## src/rtl/dmem_bridge_pkg.sv

```systemverilog
// Shared types and helpers for the data-side bus bridge: FSM states, access sizes,
// address regions, and the byte-lane helpers used on the store path and in decode.
package dmem_bridge_pkg;

   typedef enum logic [2:0] {
      ST_IDLE,
      ST_RAM_RSP,
      ST_IO_WAIT,
      ST_IO_RSP,
      ST_ERR_RSP
   } state_t;

   localparam logic [1:0] SIZE_B = 2'd0;
   localparam logic [1:0] SIZE_H = 2'd1;
   localparam logic [1:0] SIZE_W = 2'd2;

   typedef enum logic [1:0] {
      REG_RAM,
      REG_IO,
      REG_NONE
   } region_t;

   // Size 3 is treated as misaligned so every illegal access takes a single error path.
   function automatic logic misaligned(input logic [1:0] size, input logic [1:0] off);
      case (size)
         SIZE_B:  return 1'b0;
         SIZE_H:  return off[0];
         SIZE_W:  return off != 2'b00;
         default: return 1'b1;
      endcase
   endfunction

   function automatic logic [3:0] lane_mask(input logic [1:0] size, input logic [1:0] off);
      case (size)
         SIZE_B:  return 4'b0001 << off;
         SIZE_H:  return 4'b0011 << off;
         default: return 4'b1111;
      endcase
   endfunction

   function automatic logic [31:0] steer_data(input logic [1:0] size, input logic [31:0] d);
      case (size)
         SIZE_B:  return {4{d[7:0]}};
         SIZE_H:  return {2{d[15:0]}};
         default: return d;
      endcase
   endfunction

endpackage

```

## src/rtl/dmem_load_align.sv

```systemverilog
// Load extraction: selects the addressed byte/half lane from a 32-bit read word and
// zero- or sign-extends it. Purely combinational; shared by the RAM and IO return paths.
module dmem_load_align
   import dmem_bridge_pkg::*;
(
   input  logic [31:0] rdata,
   input  logic [1:0]  off,
   input  logic [1:0]  size,
   input  logic        is_signed,
   output logic [31:0] data
);

   logic [31:0] shifted;

   always_comb begin
      // NOTE: every output of a combinational block gets a default first so no path leaves it unassigned (which would infer a latch).
      shifted = rdata >> {off, 3'b000};
      data    = rdata;
      case (size)
         SIZE_B:  data = {{24{is_signed & shifted[7]}}, shifted[7:0]};
         SIZE_H:  data = {{16{is_signed & shifted[15]}}, shifted[15:0]};
         default: data = rdata;
      endcase
   end

endmodule

```

## src/rtl/dmem_bridge.sv

```systemverilog
// Data-side bridge from the core's req/ready/rsp port to NUM_BANKS word-wide RAM banks
// and one IO region. Optional IO watchdog enabled by defining DMEM_BRIDGE_TIMEOUT_EN.
module dmem_bridge
   import dmem_bridge_pkg::*;
#(
   parameter int          NUM_BANKS  = 2,
   parameter int          BANK_AW    = 14,
   parameter logic [31:0] IO_BASE    = 32'h8000_0000,
   parameter int          IO_AW      = 8,
   parameter int          IO_TIMEOUT = 255
) (
   input  logic                     clk,
   input  logic                     resetb,
   input  logic                     dm_req,
   output logic                     dm_ready,
   input  logic                     dm_we,
   input  logic [31:0]              dm_addr,
   input  logic [1:0]               dm_size,
   input  logic                     dm_is_signed,
   input  logic [31:0]              dm_di,
   output logic                     dm_rsp,
   output logic [31:0]              dm_do,
   output logic                     dm_err,
   output logic [BANK_AW-1:0]       ram_addr,
   output logic [31:0]              ram_di,
   output logic [3:0]               ram_be,
   output logic [NUM_BANKS-1:0]     ram_we,
   input  logic [32*NUM_BANKS-1:0]  ram_do,
   output logic [IO_AW-1:0]         io_addr,
   output logic                     io_en,
   output logic                     io_we,
   output logic [31:0]              io_data_write,
   input  logic [31:0]              io_data_read,
   input  logic                     io_ready
);

   localparam int BANK_BITS    = $clog2(NUM_BANKS);
   localparam int BANK_SEL_W   = (BANK_BITS > 0) ? BANK_BITS : 1;
   localparam int RAM_SPAN_LSB = BANK_AW + 2 + BANK_BITS;

   state_t                state_q, state_d;
   region_t               region;
   logic                  accept;
   logic                  ram_hit, io_hit;
   logic [BANK_SEL_W-1:0] bank_idx;

   logic [1:0]            lat_off;
   logic [1:0]            lat_size;
   logic                  lat_signed;
   logic                  lat_we;
   logic [BANK_SEL_W-1:0] lat_bank;
   logic [31:0]           io_rdata_q;
   logic                  io_err_q;
   logic                  timeout;

   logic [31:0]           ram_words [NUM_BANKS];
   logic [31:0]           align_src;
   logic [31:0]           aligned;

   for (genvar g = 0; g < NUM_BANKS; g++) begin : g_bank_split
      assign ram_words[g] = ram_do[g*32 +: 32];
   end

   // Decode: RAM occupies [0, NUM_BANKS*bank_size); IO is the 2^IO_AW window at IO_BASE.
   assign ram_hit  = (dm_addr >> RAM_SPAN_LSB) == 32'd0;
   assign io_hit   = (dm_addr >> IO_AW) == (IO_BASE >> IO_AW);
   assign bank_idx = BANK_SEL_W'((dm_addr >> (BANK_AW + 2)) & 32'(NUM_BANKS - 1));

   always_comb begin
      region = REG_NONE;
      if (!misaligned(dm_size, dm_addr[1:0])) begin
         if (ram_hit)     region = REG_RAM;
         else if (io_hit) region = REG_IO;
      end
   end

   assign dm_ready = (state_q == ST_IDLE) || (state_q == ST_RAM_RSP) || (state_q == ST_ERR_RSP);
   assign accept   = dm_req && dm_ready;

   // RAM port is driven straight from the request so the bank sees the access in the accept cycle.
   assign ram_addr = dm_addr[BANK_AW+1:2];
   assign ram_be   = lane_mask(dm_size, dm_addr[1:0]);
   assign ram_di   = steer_data(dm_size, dm_di);

   always_comb begin
      ram_we = '0;
      for (int i = 0; i < NUM_BANKS; i++) begin
         ram_we[i] = accept && (region == REG_RAM) && dm_we && (bank_idx == BANK_SEL_W'(i));
      end
   end

`ifdef DMEM_BRIDGE_TIMEOUT_EN
   localparam int CNT_W = $clog2(IO_TIMEOUT + 1);
   logic [CNT_W-1:0] cnt_q;

   assign timeout = (cnt_q == CNT_W'(IO_TIMEOUT));

   always_ff @(posedge clk or negedge resetb) begin
      if (!resetb) begin
         cnt_q <= '0;
      end else if (accept && (region == REG_IO)) begin
         cnt_q <= '0;
      end else if ((state_q == ST_IO_WAIT) && !io_ready && !timeout) begin
         cnt_q <= cnt_q + 1'b1;
      end
   end
`else
   assign timeout = 1'b0;
`endif

   always_comb begin
      state_d = state_q;
      case (state_q)
         ST_IDLE, ST_RAM_RSP, ST_ERR_RSP: begin
            state_d = ST_IDLE;
            if (accept) begin
               case (region)
                  REG_RAM: state_d = ST_RAM_RSP;
                  REG_IO:  state_d = ST_IO_WAIT;
                  default: state_d = ST_ERR_RSP;
               endcase
            end
         end
         ST_IO_WAIT: if (io_ready || timeout) state_d = ST_IO_RSP;
         ST_IO_RSP:  state_d = ST_IDLE;
         default:    state_d = ST_IDLE;
      endcase
   end

   always_ff @(posedge clk or negedge resetb) begin
      if (!resetb) begin
         // NOTE: clocked state uses non-blocking assignments so every register samples pre-edge values.
         state_q       <= ST_IDLE;
         lat_off       <= 2'b00;
         lat_size      <= SIZE_B;
         lat_signed    <= 1'b0;
         lat_we        <= 1'b0;
         lat_bank      <= '0;
         io_en         <= 1'b0;
         io_we         <= 1'b0;
         io_addr       <= '0;
         io_data_write <= '0;
         io_rdata_q    <= '0;
         io_err_q      <= 1'b0;
      end else begin
         state_q <= state_d;
         if (accept) begin
            lat_off    <= dm_addr[1:0];
            lat_size   <= dm_size;
            lat_signed <= dm_is_signed;
            lat_we     <= dm_we;
            lat_bank   <= bank_idx;
         end
         if (accept && (region == REG_IO)) begin
            io_en         <= 1'b1;
            io_we         <= dm_we;
            io_addr       <= dm_addr[IO_AW-1:0];
            io_data_write <= steer_data(dm_size, dm_di);
            io_err_q      <= 1'b0;
         end else if (state_q == ST_IO_WAIT) begin
            if (io_ready) begin
               io_en      <= 1'b0;
               io_we      <= 1'b0;
               io_rdata_q <= io_data_read;
            end else if (timeout) begin
               io_en      <= 1'b0;
               io_we      <= 1'b0;
               io_rdata_q <= '0;
               io_err_q   <= 1'b1;
            end
         end
      end
   end

   // RAM data arrives registered by the bank, so it is aligned live in RAM_RSP; IO data was captured.
   assign align_src = (state_q == ST_RAM_RSP) ? ram_words[lat_bank] : io_rdata_q;

   dmem_load_align u_align (
      .rdata     (align_src),
      .off       (lat_off),
      .size      (lat_size),
      .is_signed (lat_signed),
      .data      (aligned)
   );

   assign dm_rsp = (state_q == ST_RAM_RSP) || (state_q == ST_IO_RSP) || (state_q == ST_ERR_RSP);
   assign dm_err = (state_q == ST_ERR_RSP) || ((state_q == ST_IO_RSP) && io_err_q);
   assign dm_do  = (((state_q == ST_RAM_RSP) || ((state_q == ST_IO_RSP) && !io_err_q)) && !lat_we)
                   ? aligned : 32'd0;

endmodule

```

## config.mk

```make
export PLATFORM = asap7
export DESIGN_NAME = dmem_bridge
export DESIGN_NICKNAME = d
export VERILOG_FILES = /design/src/rtl/dmem_bridge_pkg.sv /design/src/rtl/dmem_load_align.sv /design/src/rtl/dmem_bridge.sv
export SDC_FILE = /design/constraint.sdc
export NUM_CORES = 1
export LEC_CHECK = 0
export ABC_AREA = 1
export BUFFER_PORTS_ARGS = -buffer_cell BUFx2_ASAP7_75t_R
export CAP_MARGIN = 20
export CORE_MARGIN = 2
export CORE_UTILIZATION = 46
export CORNER = BC
export CTS_CLUSTER_SIZE = 14
export DETAILED_ROUTE_END_ITERATION = 16
export HOLD_SLACK_MARGIN = 5.0
export PLACE_DENSITY_LB_ADDON = 0.15
export SETUP_SLACK_MARGIN = 50.0
export SLEW_MARGIN = 20
export SYNTH_ARGS = -nofsm -noshare
export SYNTH_HDL_FRONTEND = slang
export SYNTH_SLANG_ARGS = --single-unit
```

## constraint.sdc

```tcl
# times in ps, capacitances in fF
create_clock -name clk -period 210 [get_ports clk]
set_input_delay 21 -clock clk [delete_from_list [all_inputs] [get_ports clk]]
set_output_delay 21 -clock clk [all_outputs]
set_load 5 [all_outputs]
```

==> results of run 1 <==
-- registers in the layout (all words and copies together), names as in the netlist --
register	count
io_addr	8
io_data_write	32
io_en	1
io_rdata_q	32
io_we	1
lat_bank	1
lat_off	2
lat_signed	1
lat_size	2
lat_we	1
state_q	3
-- what timing repair did --
action / in CTS / in global routing
pin swaps: 12 / 22
gates cloned: 12 / 2
endpoints found under the hold margin: 84 / 9
setup buffers: 22 / 11
hold buffers: 124 / 9
resized for setup: 108 / 51
setup endpoints to repair: 129 / 135
-- cells in the mapped netlist --
master	count
AO21x1	107
INVx1	93
OAI21x1	88
NAND2x1	85
DFFASRHQNx1	84
BUFx2	63
AND2x2	60
AOI21x1	56
AND3x1	43
NOR2x1	42
NAND2x2	14
OA21x2	11
BUFx3	10
AO221x1	8
AOI221x1	5
INVx2	5
BUFx6f	4
AOI211x1	3
NOR2x2	3
OR4x1	2
AND2x4	1
AND4x1	1
BUFx12f	1
INVx3	1
NAND3x1	1
OR2x2	1
TIEHIx1	1
-- critical path, cell delays in order, from the launching register on --
cell and delay, ps:
DFFASRHQNx1 54, BUFx3 21, NOR2x2 10, NAND2x2 16
BUFx12f 21, NAND2x2 13, OAI21x1 12, AO21x1 18
AO21x1 18, AOI21x1 8, BUFx3 18
-- worst max path at each step --
stage / start / to / cells past startpoint
after floorplan: state_q[0]$_DFFE_PN0P_ / dm_do[21] / 10
after global placement: state_q[0]$_DFFE_PN0P_ / dm_do[8] / 11
after detailed placement: state_q[0]$_DFFE_PN0P_ / dm_do[8] / 11
after CTS: state_q[0]$_DFFE_PN0P_ / dm_do[4] / 10
after global routing: state_q[0]$_DFFE_PN0P_ / dm_do[5] / 10
final: state_q[0]$_DFFE_PN0P_ / dm_do[5] / 10
-- routing by layer --
metal	vias up	wire (um)
M1	3602	-
M2	4939	1110
M3	746	1490
M4	187	437
M5	0	204
M6	0	0
M7	-	0
-- stage by stage --
step                hold WS [ps]  cell area [sq um]  setup WS [ps]
floorplan                   4.10                101          -31.6
global placement            25.5                126          -26.3
detailed placement          25.4                126          -29.7
CTS                         5.08                144          -82.7
global route                5.07                148          -93.9
finish                      6.92                148          -82.2
-- layout make-up --
cell class	instances	area [sq um]	area share, %
Multi-Input combinational cell	535	57.1	38.7
Tap cell	104	3.03	2.06
Tie cell	84	3.67	2.49
Sequential cell	84	31.8	21.6
Clock buffer	12	1.40	0.949
Timing Repair Buffer	541	45.0	30.5
Clock inverter	4	0.656	0.445
Inverter	99	4.84	3.28
-- cell families (layout without fill, tap and decap cells) --
kind of cell	count (synthesis)	count (layout)	share of synthesized area, %
flip-flops	84	84	33.2
buffers and inverters	177	656	11.2
other	1	84	0.0456
AO/OA/AOI/OAI	278	278	31.3
AND/OR/NAND/NOR	253	257	24.3
-- power breakdown --
part	internal, uW	total, uW	switching, uW
logic	230	496	266
registers	450	456	5.93
clock network	180	416	236
-- cells in the final DEF, fill, tap and decap left out, types with 5 or more instances in the layout --
| master | instances |
|---|---|
| BUFx2 | 397 |
| AO21x1 | 105 |
| BUFx3 | 93 |
| INVx1 | 88 |
| OAI21x1 | 88 |
| DFFASRHQNx1 | 84 |
| TIEHIx1 | 84 |
| AND2x2 | 58 |
| AOI21x1 | 56 |
| NAND2x2 | 52 |
| NAND2x1 | 47 |
| BUFx6f | 46 |
| NOR2x1 | 40 |
| AND3x1 | 39 |
| OA21x2 | 11 |
| BUFx4 | 9 |
| INVx2 | 8 |
| NOR2x2 | 8 |
| AO221x1 | 5 |
| INVx5 | 5 |
| AOI221x1 | 5 |
==> summary.md, run 1 <==
| Metric | Value |
|---|---|
| Core Rows | `52` |
| Setup CP Type | `flip-flop to output port` |
| Layout Skew | `2.35 ps` |
| Drt pass-1 iters | `4` |
| Arr. time, crit path | `271 ps` |
| Pins Over Slew Limit | `0` |
| RSZ-0062 raised after global routing | `true` |
| Share of layout cells above drive strength 1 | `52.4%` |
| Die extent in x | `18.4 um` |
| Total of max-cap violations | `0` |
| Placer congestion estimate | `0.589` |
| M4 GRT Util | `5.10%` |
| Worst min path class | `input port to flip-flop` |
| Tot GR Track Use | `11.1%` |
| Placed cells | `1267` |
| Area growth, synth to finish | `53.8%` |
| Worst Hold End | `io_rdata_q[19]$_DFFE_PN0P_` |
| HPWL after DPL | `2450 um` |
| Critical path fanouts, max | `22` |
| #FFs+latches synth | `84` |
| Yosys warns | `1` |
| Crit. End Element | `output port` |
| Pwr Total | `1370 uW` |
| Distinct cells, synth | `27` |
| Core Util, Final | `73.1%` |
| Status | `finished, violations left` |
| Largest net degree at the start of global routing | `39` |
| Maximum root-to-sink buffer count | `2` |
| Post-Syn Area | `95.9 sq um` |
| First-pass GRT wire length | `4840 um` |
| # fillers | `1088` |
| Initial DRC Count | `236` |
| Failing checks | `negative setup slack` |
| Core Box Area | `202 sq um` |
| Final Hold Fails | `0` |
| Buffers on Ports | `296` |
| Clock Sinks | `84` |
| Clk pin slew, worst setup/hold paths | `23 ps` |
| Vias in the first global route | `8709` |
| Slew HR | `68.6%` |
| Pwr Density | `9270 mW/mm^2` |
| CTS buffer count | `9` |
| FF-to-FF Start | `state_q[0]$_DFFE_PN0P_` |
| Congestion Overflow GR | `0` |
| RR Endpoint | `io_data_write[19]$_DFFE_PN0P_` |
| Cell count after synthesis | `793` |
| DRC viols | `0` |
| Mean post-synth cell area | `0.121 sq um` |
| Via count | `9474` |
| Drt wl/cell | `2.22 um` |
| Worst reg2reg setup slack | `-49 ps` |
| Antenna-violating nets left | `0` |
| Post-synth top area cell | `DFFASRHQNx1` |
| Tcrit/Tclk final | `139%` |
| Synth top area cells | `DFFASRHQNx1 33%, OAI21x1 11%, AO21x1 9.8%` |
| Final worst slack | `-82.2 ps` |
| Drt total wl | `3250 um` |
| GRT M3 Usage | `21.4%` |
| Setup TNS Final | `-4740 ps` |
| Clk Latency, worst-skew pair | `48 ps` |
| Area of the die | `340 sq um` |
| Die H | `18.4 um` |
| Fmax | `3420 MHz` |
| Final setup fails | `88` |
| GR M2 Demand/Resource | `23.8%` |
| Grt peak-use layer | `M2` |
| Diode count | `0` |
| H-Tree Depth | `3` |
| Sequential fraction of the synthesis area | `33.2%` |
| Startpoint types | `flip-flop` |
| Initial Util | `47.6%` |
| Worst vdd ir | `3.52 mV` |
| Vias per cell | `6.48` |
| Req. time, crit path | `189 ps` |
| IO Pins | `297` |
| Final Instance Count excl. Fillers | `1463` |
| Yosys top cell area share | `33.2%` |
| Final nets | `1522` |
| Worst slew pin tran | `101 ps` |
| LEAKAGE | `0.102 uW` |
| Hold depth | `4` |
| Hold Crit Start | `io_data_read[19]` |
| CTS tree | `built` |
| Post-layout min period | `292 ps` |
| CTS root buf | `BUFx4` |
| Worst r2r path cells | `14` |
No activity file was read; power rests on OpenSTA's default activity.
==> run 2, diff against run 1 <==
Settings changed: RECOVER_POWER set to 50.
==> run 2 against run 1 <==
The run still ends with negative setup slack unresolved; die area unchanged; hold slack hardly changed; clock-buffer cell count is the same; sequential cell count stayed put; combinational power is essentially flat; non-clock buffer count unchanged; utilization barely moved; wire length did not move; critical endpoint unchanged.
==> summary.md, run 2 (same netlist as run 1, synthesis figures left out) <==
| Metric | Value |
|---|---|
| Buffers on Ports | `296 (unchanged)` |
| Placed cells | `1267 (unchanged)` |
| Via count | `9483 (was 9474)` |
| Hold depth | `4 (unchanged)` |
| Drt total wl | `3250 um (unchanged)` |
| Worst min path class | `input port to flip-flop (unchanged)` |
| Worst reg2reg setup slack | `-50 ps (was -49 ps)` |
| Antenna-violating nets left | `0 (unchanged)` |
| Slowest cell delay on critical path | `54 ps (about the same)` |
| Pwr Density | `9270 mW/mm^2 (about the same)` |
| Commonest non-fill, non-tap cell in the layout | `BUFx2 (unchanged)` |
| Startpoint types | `flip-flop (unchanged)` |
| FF-to-FF Start | `state_q[0]$_DFFE_PN0P_ (unchanged)` |
| Diode count | `0 (unchanged)` |
| HPWL after DPL | `2450 um (unchanged)` |
| # fillers | `1090 (was 1088)` |
| CP cell instances | `BUFx3 -> NOR2x2 -> NAND2x2 -> BUFx12f -> NAND2x2 -> OAI21x1 -> AO21x1 -> AO21x1 -> AOI21x1 -> BUFx3 (unchanged)` |
| LEAKAGE | `0.102 uW (about the same)` |
| Min Hold Slack | `6.93 ps (was 6.92 ps)` |
| Congestion Overflow GR | `0 (unchanged)` |
| Final Instance Count excl. Fillers | `1463 (unchanged)` |
| Most frequent cells in the layout | `399 x BUFx2, 105 x AO21x1, 91 x BUFx3 (was 397 x BUFx2, 105 x AO21x1, 93 x BUFx3)` |
| Initial DRC Count | `235 (was 236)` |
| RSZ-0062 raised after global routing | `true (unchanged)` |
| Worst Hold End | `io_rdata_q[19]$_DFFE_PN0P_ (unchanged)` |
| CP max stage cell | `DFFASRHQNx1 (unchanged)` |
| Drt pass-1 iters | `4 (unchanged)` |
| Vias per cell | `6.48 (about the same)` |
| Regs by FF count | `io_data_write x32, io_rdata_q x32, io_addr x8 (unchanged)` |
| Buf/Inv on CP | `3 (unchanged)` |
| Vias in the first global route | `8709 (unchanged)` |
| Total of max-cap violations | `0 (unchanged)` |
| DRC viols | `0 (unchanged)` |
| Final setup fails | `88 (unchanged)` |
| Critical path fanouts, max | `22 (unchanged)` |
| Placed instance area | `126 sq um (unchanged)` |
| Share of layout cells above drive strength 1 | `52.4% (unchanged)` |
| M4 WL post-DR | `436 um (was 437 um)` |
| CTS tree | `built (unchanged)` |
| Pwr Total | `1370 uW (about the same)` |
| Layout Skew | `2.35 ps (about the same)` |
| First-pass GRT wire length | `4840 um (unchanged)` |
| Final nets | `1522 (unchanged)` |
| IO Pins | `297 (unchanged)` |
| H-Tree Depth | `3 (unchanged)` |
| CTS root buf | `BUFx4 (unchanged)` |
| Final worst slack | `-82.2 ps (about the same)` |
| Placer congestion estimate | `0.589 (unchanged)` |
| Setup CP Type | `flip-flop to output port (unchanged)` |
| Post-layout min period | `292 ps (about the same)` |
| Drt wl/cell | `2.22 um (unchanged)` |
| Status | `finished, violations left (unchanged)` |
| Worst vdd ir | `3.52 mV (about the same)` |
| RR Endpoint | `io_data_write[19]$_DFFE_PN0P_ (unchanged)` |
| Area growth, synth to finish | `53.7% (was 53.8%)` |
| Pins Over Slew Limit | `0 (unchanged)` |
| Failing checks | `negative setup slack (unchanged)` |
| Maximum root-to-sink buffer count | `2 (unchanged)` |
| Fmax | `3420 MHz (about the same)` |
| Area of the die | `340 sq um (unchanged)` |
| Die H | `18.4 um (unchanged)` |
| Initial Util | `47.6% (unchanged)` |
| Core Box Area | `202 sq um (unchanged)` |
| DRT M2 WL | `1110 um (about the same)` |
| Worst slew pin tran | `136 ps (was 101 ps)` |
| Largest net degree at the start of global routing | `39 (unchanged)` |
| Clk Latency, worst-skew pair | `48 ps (about the same)` |
| Clock Sinks | `84 (unchanged)` |
| M3 wire len | `1490 um (unchanged)` |
| Die extent in x | `18.4 um (unchanged)` |
| Tcrit/Tclk final | `139% (about the same)` |
| Arr. time, crit path | `271 ps (about the same)` |
| Req. time, crit path | `189 ps (about the same)` |
| Final design area excluding fillers | `147 sq um (was 148 sq um)` |
| Core Rows | `52 (unchanged)` |
| Core Util, Final | `73.1% (about the same)` |
| CTS buffer count | `9 (unchanged)` |
| Slew HR | `57.4% (was 68.6%)` |
| Crit. End Element | `output port (unchanged)` |
| Clk pin slew, worst setup/hold paths | `23 ps (about the same)` |
| Final Hold Fails | `0 (unchanged)` |
| Top delay family on crit path | `buffers and inverters (unchanged)` |
| Worst r2r path cells | `14 (unchanged)` |
| Hold Crit Start | `io_data_read[19] (unchanged)` |
| Tot GR Track Use | `11.1% (unchanged)` |
[run 2: cell count changes in the layout (fill, tap and decap cells not counted)]
cell and delta:
BUFx2 +2, BUFx3 -2
[run 2: layout make-up]
class                   instances  area [sq um]  area share, %
inverters                      99          4.84           3.28
clock buffers                  12          1.40          0.949
tie cells                      84          3.67           2.49
flip-flops and latches         84          31.8           21.6
multi-input cells             535          57.1           38.7
clock inverters                 4         0.656          0.445
repair buffers                541          45.0           30.5
well taps                     104          3.03           2.06
[run 2: report_power, final]
group          leakage (uW)  switching [uW]  internal, uW
sequential          0.00997            5.93           450
combinational        0.0908             266           229
clock               0.00147             236           180
total                 0.102             508           859
[run 2: how the worst max path moves through the flow]
stage	from	end	slack [ps]	depth (start not counted)
finish	state_q[0]$_DFFE_PN0P_	dm_do[5]	-82	10
global route	state_q[0]$_DFFE_PN0P_	dm_do[5]	-94	10
CTS	state_q[0]$_DFFE_PN0P_	dm_do[4]	-83	10
detailed placement	state_q[0]$_DFFE_PN0P_	dm_do[8]	-30	11
global placement	state_q[0]$_DFFE_PN0P_	dm_do[8]	-26	11
floorplan	state_q[0]$_DFFE_PN0P_	dm_do[21]	-32	10
[run 2: layer usage]
metal / track usage [%] / up-vias / part of all wire [%]
M1: - / 3602 / -
M2: 23.8 / 4943 / 34
M3: 21.4 / 751 / 46
M4: 5.10 / 187 / 13
M5: 4.34 / 0 / 6.3
M6: 0 / 0 / 0
M7: 0 / - / 0
[run 2: worst min-delay path, cell delays in order]
cell,delay (ps)
BUFx2,11
BUFx2,12
BUFx2,12
AO21x1,14
[run 2: repair_timing]
action,4_1_cts,5_1_grt
gates resized for setup,108,51
setup buffers,22,11
endpoints found under the setup margin,129,135
hold endpoints to repair,84,9
hold buffers,124,9
cloned,12,2
pin swaps,12,22
[run 2: metrics by stage]
| step | setup WS (ps) | setup TNS [ps] |
|---|---|---|
| floorplan | -31.6 | -896 |
| global placement | -26.3 | -999 |
| CTS | -82.7 | -3480 |
| finish | -82.2 | -4745 |
| global route | -93.9 | -5533 |
| detailed placement | -29.7 | -1142 |
==> run 3, diff against run 2 <==
Settings changed: ABC_AREA 1 to 0, CTS_BUF_LIST set to BUFx16f_ASAP7_75t_R.
==> run 3 against run 2 <==
The run still ends with negative setup slack unresolved; fmax increased by 0.54%; power increased by 19%; design area decreased by 4.1%; non-clock buffer count decreased by 72; clock skew increased by 1.6 ps; global-route usage decreased by 0.11 points; hold slack about the same; synthesized area decreased by 6.3%; via count decreased by 7.6%; first-iteration DRC count decreased by 21%; critical path depth decreased by 1; setup slack improved by 1.6 ps; critical path type unchanged; critical endpoint is now dm_do[29]; largest cell class unchanged.
==> summary.md, run 3 <==
| Metric | Value |
|---|---|
| Status | `finished, violations left (unchanged)` |
| Failing checks | `negative setup slack (unchanged)` |
| First-pass GRT wire length | `4530 um (was 4840 um)` |
| Drt wl/cell | `2.36 um (was 2.22 um)` |
| Critical path fanouts, max | `16 (was 22)` |
| Core Box Area | `191 sq um (was 202 sq um)` |
| Yosys top cell area share | `35.4% (was 33.2%)` |
| DRC viols | `0 (unchanged)` |
| Top FF cell, synth | `DFFASRHQNx1 (unchanged)` |
| Share of layout cells above drive strength 1 | `63.6% (was 52.4%)` |
| # fillers | `991 (was 1090)` |
| Antenna-violating nets left | `0 (unchanged)` |
| Buffers on Ports | `296 (unchanged)` |
| Area of the multi-input gates | `51.7 sq um (was 57.1 sq um)` |
| Initial DRC Count | `186 (was 235)` |
| Core Rows | `51 (was 52)` |
| Setup CP Type | `flip-flop to output port (unchanged)` |
| Post-Syn Area | `89.9 sq um (was 95.9 sq um)` |
| Sequential fraction of the synthesis area | `35.4% (was 33.2%)` |
| Congestion Overflow GR | `0 (unchanged)` |
| CTS tree | `built (unchanged)` |
| Top delay family on crit path | `compound AO/OA/AOI/OAI gates (was buffers and inverters)` |
| Total of max-cap violations | `0 (unchanged)` |
| Die extent in x | `18.0 um (was 18.4 um)` |
| Vias per cell | `6.65 (was 6.48)` |
| Tcrit/Tclk final | `138% (was 139%)` |
| Pwr Total | `1620 uW (was 1370 uW)` |
| Most numerous cell in the Yosys netlist | `AO21x1 (unchanged)` |
| Slew HR | `57.4% (about the same)` |
| Regs by FF count | `io_data_write x32, io_rdata_q x32, io_addr x8 (unchanged)` |
| Final nets | `1378 (was 1522)` |
| Worst slew pin tran | `136 ps (about the same)` |
| Register area | `31.8 sq um (unchanged)` |
| Placer congestion estimate | `0.637 (was 0.589)` |
| Fmax | `3440 MHz (was 3420 MHz)` |
| Post-synth top area cell | `DFFASRHQNx1 (unchanged)` |
| Final worst slack | `-80.7 ps (was -82.2 ps)` |
| Final Hold Fails | `0 (unchanged)` |
| Pwr Density | `11500 mW/mm^2 (was 9270 mW/mm^2)` |
| Die H | `18.0 um (was 18.4 um)` |
| Arr. time, crit path | `270 ps (was 271 ps)` |
| Post-synthesis async set-or-reset flop share | `100% (unchanged)` |
| Drt pass-1 iters | `4 (unchanged)` |
| CP cell instances | `BUFx3 -> AND2x2 -> AO21x1 -> OA211x2 -> OR4x1 -> AO32x1 -> BUFx6f -> AO21x2 -> BUFx6f (was BUFx3 -> NOR2x2 -> NAND2x2 -> BUFx12f -> NAND2x2 -> OAI21x1 -> AO21x1 -> AO21x1 -> AOI21x1 -> BUFx3)` |
| IO Pins | `297 (unchanged)` |
| Buf/Inv on CP | `3 (unchanged)` |
| Largest net degree at the start of global routing | `39 (unchanged)` |
| Setup TNS Final | `-3503 ps (was -4745 ps)` |
| Final setup fails | `77 (was 88)` |
| Clk pin slew, worst setup/hold paths | `11 ps (was 23 ps)` |
| Slowest cell delay on critical path | `46 ps (was 54 ps)` |
| Synth cell count leaders | `106 x AO21x1, 84 x DFFASRHQNx1, 82 x INVx1, 82 x OA21x2, 62 x NAND2x1 (was 107 x AO21x1, 93 x INVx1, 88 x OAI21x1)` |
| Tot GR Track Use | `11.0% (was 11.1%)` |
| Cell count after synthesis | `719 (was 793)` |
| Worst min path class | `input port to flip-flop (unchanged)` |
| #FFs+latches synth | `84 (unchanged)` |
| Req. time, crit path | `189 ps (about the same)` |
| Vias in the first global route | `8128 (was 8709)` |
| Drt total wl | `3110 um (was 3250 um)` |
| Crit. End Element | `output port (unchanged)` |
| Via count | `8758 (was 9483)` |
| Yosys warns | `1 (unchanged)` |
| Diode count | `0 (unchanged)` |
| Top cell by count, worst path | `BUFx6f` |
| HPWL after DPL | `2360 um (was 2450 um)` |
| Area growth, synth to finish | `57.4% (was 53.7%)` |
| Pins Over Slew Limit | `0 (unchanged)` |
| LEAKAGE | `0.113 uW (was 0.102 uW)` |
| CP max stage cell | `DFFASRHQNx1 (unchanged)` |
| RSZ-0062 raised after global routing | `true (unchanged)` |
| Worst vdd ir | `6.64 mV (was 3.52 mV)` |
| Area of the die | `323 sq um (was 340 sq um)` |
| Clock Sinks | `84 (unchanged)` |
| Maximum root-to-sink buffer count | `2 (unchanged)` |
| Mean post-synth cell area | `0.125 sq um (was 0.121 sq um)` |
| Initial Util | `47.0% (was 47.6%)` |
| Startpoint types | `flip-flop (unchanged)` |
| Layout Skew | `3.94 ps (was 2.35 ps)` |
| Commonest non-fill, non-tap cell in the layout | `BUFx2 (unchanged)` |
| Synth top area cells | `DFFASRHQNx1 35%, AO21x1 10%, OA21x2 9.3% (was DFFASRHQNx1 33%, OAI21x1 11%, AO21x1 9.8%)` |
| CTS buffer count | `9 (unchanged)` |
| Post-layout min period | `291 ps (was 292 ps)` |
| Clk Latency, worst-skew pair | `39 ps (was 48 ps)` |
| Distinct cells, synth | `30 (was 27)` |
| H-Tree Depth | `3 (unchanged)` |
| CTS root buf | `BUFx16f (was BUFx4)` |
| Most frequent cells in the layout | `314 x BUFx2, 106 x AO21x1, 84 x DFFASRHQNx1, 84 x TIEHIx1, 82 x OA21x2 (was 399 x BUFx2, 105 x AO21x1, 91 x BUFx3)` |
run 3: cell types whose count changed in the layout (fill, tap and decap cells not counted), moves of 27 or more:
cell,delta
NAND2x1,-27
OAI21x1,-87
OA21x2,+71
BUFx2,-85
NOR2x1,-29
AOI21x1,-42
OA211x2,+27
run 3: metrics by stage:
| stage | worst slack (ps) | std cells | hold slack, ps | instance area [sq um] | util, % |
|---|---|---|---|---|---|
| CTS | -79.4 | 1302 | 5.54 | 138 | 72.1 |
| global route | -85.8 | 1317 | 4.87 | 141 | 74.0 |
| global placement | -44.6 | 1206 | 25.1 | 122 | 63.7 |
| floorplan | -35.5 | 802 | 4.10 | 96.4 | - |
| finish | -80.7 | 1317 | 6.91 | 141 | 74.0 |
| detailed placement | -46.9 | 1206 | 25.6 | 122 | 63.7 |
run 3: what timing repair did:
item                                    CTS  global route
setup buffers                            16             9
hold buffers                             50             1
hold endpoints to repair                 61             1
endpoints found under the setup margin  143           132
pin swaps                                24            16
resized for setup                       161            47
gates cloned                             14             5
run 3: routing by layer:
metal  global-route usage [%]  routed length (um)  vias up
M7                          0                   0        -
M6                          0                   1        0
M5                       4.15                 199        2
M4                       7.35                 523      162
M3                       20.9                1390      724
M2                       21.9                 996     4553
M1                          -                   -     3317
run 3: cells by family after synthesis:
logic type / synth area share [%]
simple gates: 19.8
compound gates: 32.8
buf+inv: 12.0
flops: 35.4
other cells: 0.0487
run 3: path summary, 6_finish.rpt:
check,from,end,slack (ps),cells after the start
min reg2reg,io_rdata_q[13]$_DFFE_PN0P_,io_rdata_q[13]$_DFFE_PN0P_,49,2
min in group asynchronous,resetb,io_rdata_q[14]$_DFFE_PN0P_,11,3
min,io_data_read[5],io_rdata_q[5]$_DFFE_PN0P_,7,3
max in group asynchronous,resetb,io_rdata_q[1]$_DFFE_PN0P_,146,3
max reg2reg,state_q[0]$_DFFE_PN0P_,io_we$_DFFE_PN0P_,-31,11
max,lat_bank$_DFFE_PN0P_,dm_do[29],-81,9
run 3: worst min-delay path: cells and delay by family:
kind | cells | cell delay (ps)
buf+inv | 2 | 22
compound gates | 1 | 14
run 3: area by class of cell:
class                      count  area share [%]
clock buffer                   9            2.04
clock inverter                 7           0.773
inverter                      85            2.80
multi-input combinational    477            36.5
sequential                    84            22.5
tap                          102            2.10
tie                           84            2.60
timing repair buffer         469            30.6
run 3: report_power, final:
group | switching, uW | internal, uW
sequential | 4.73 | 485
clock | 288 | 413
combinational | 212 | 219
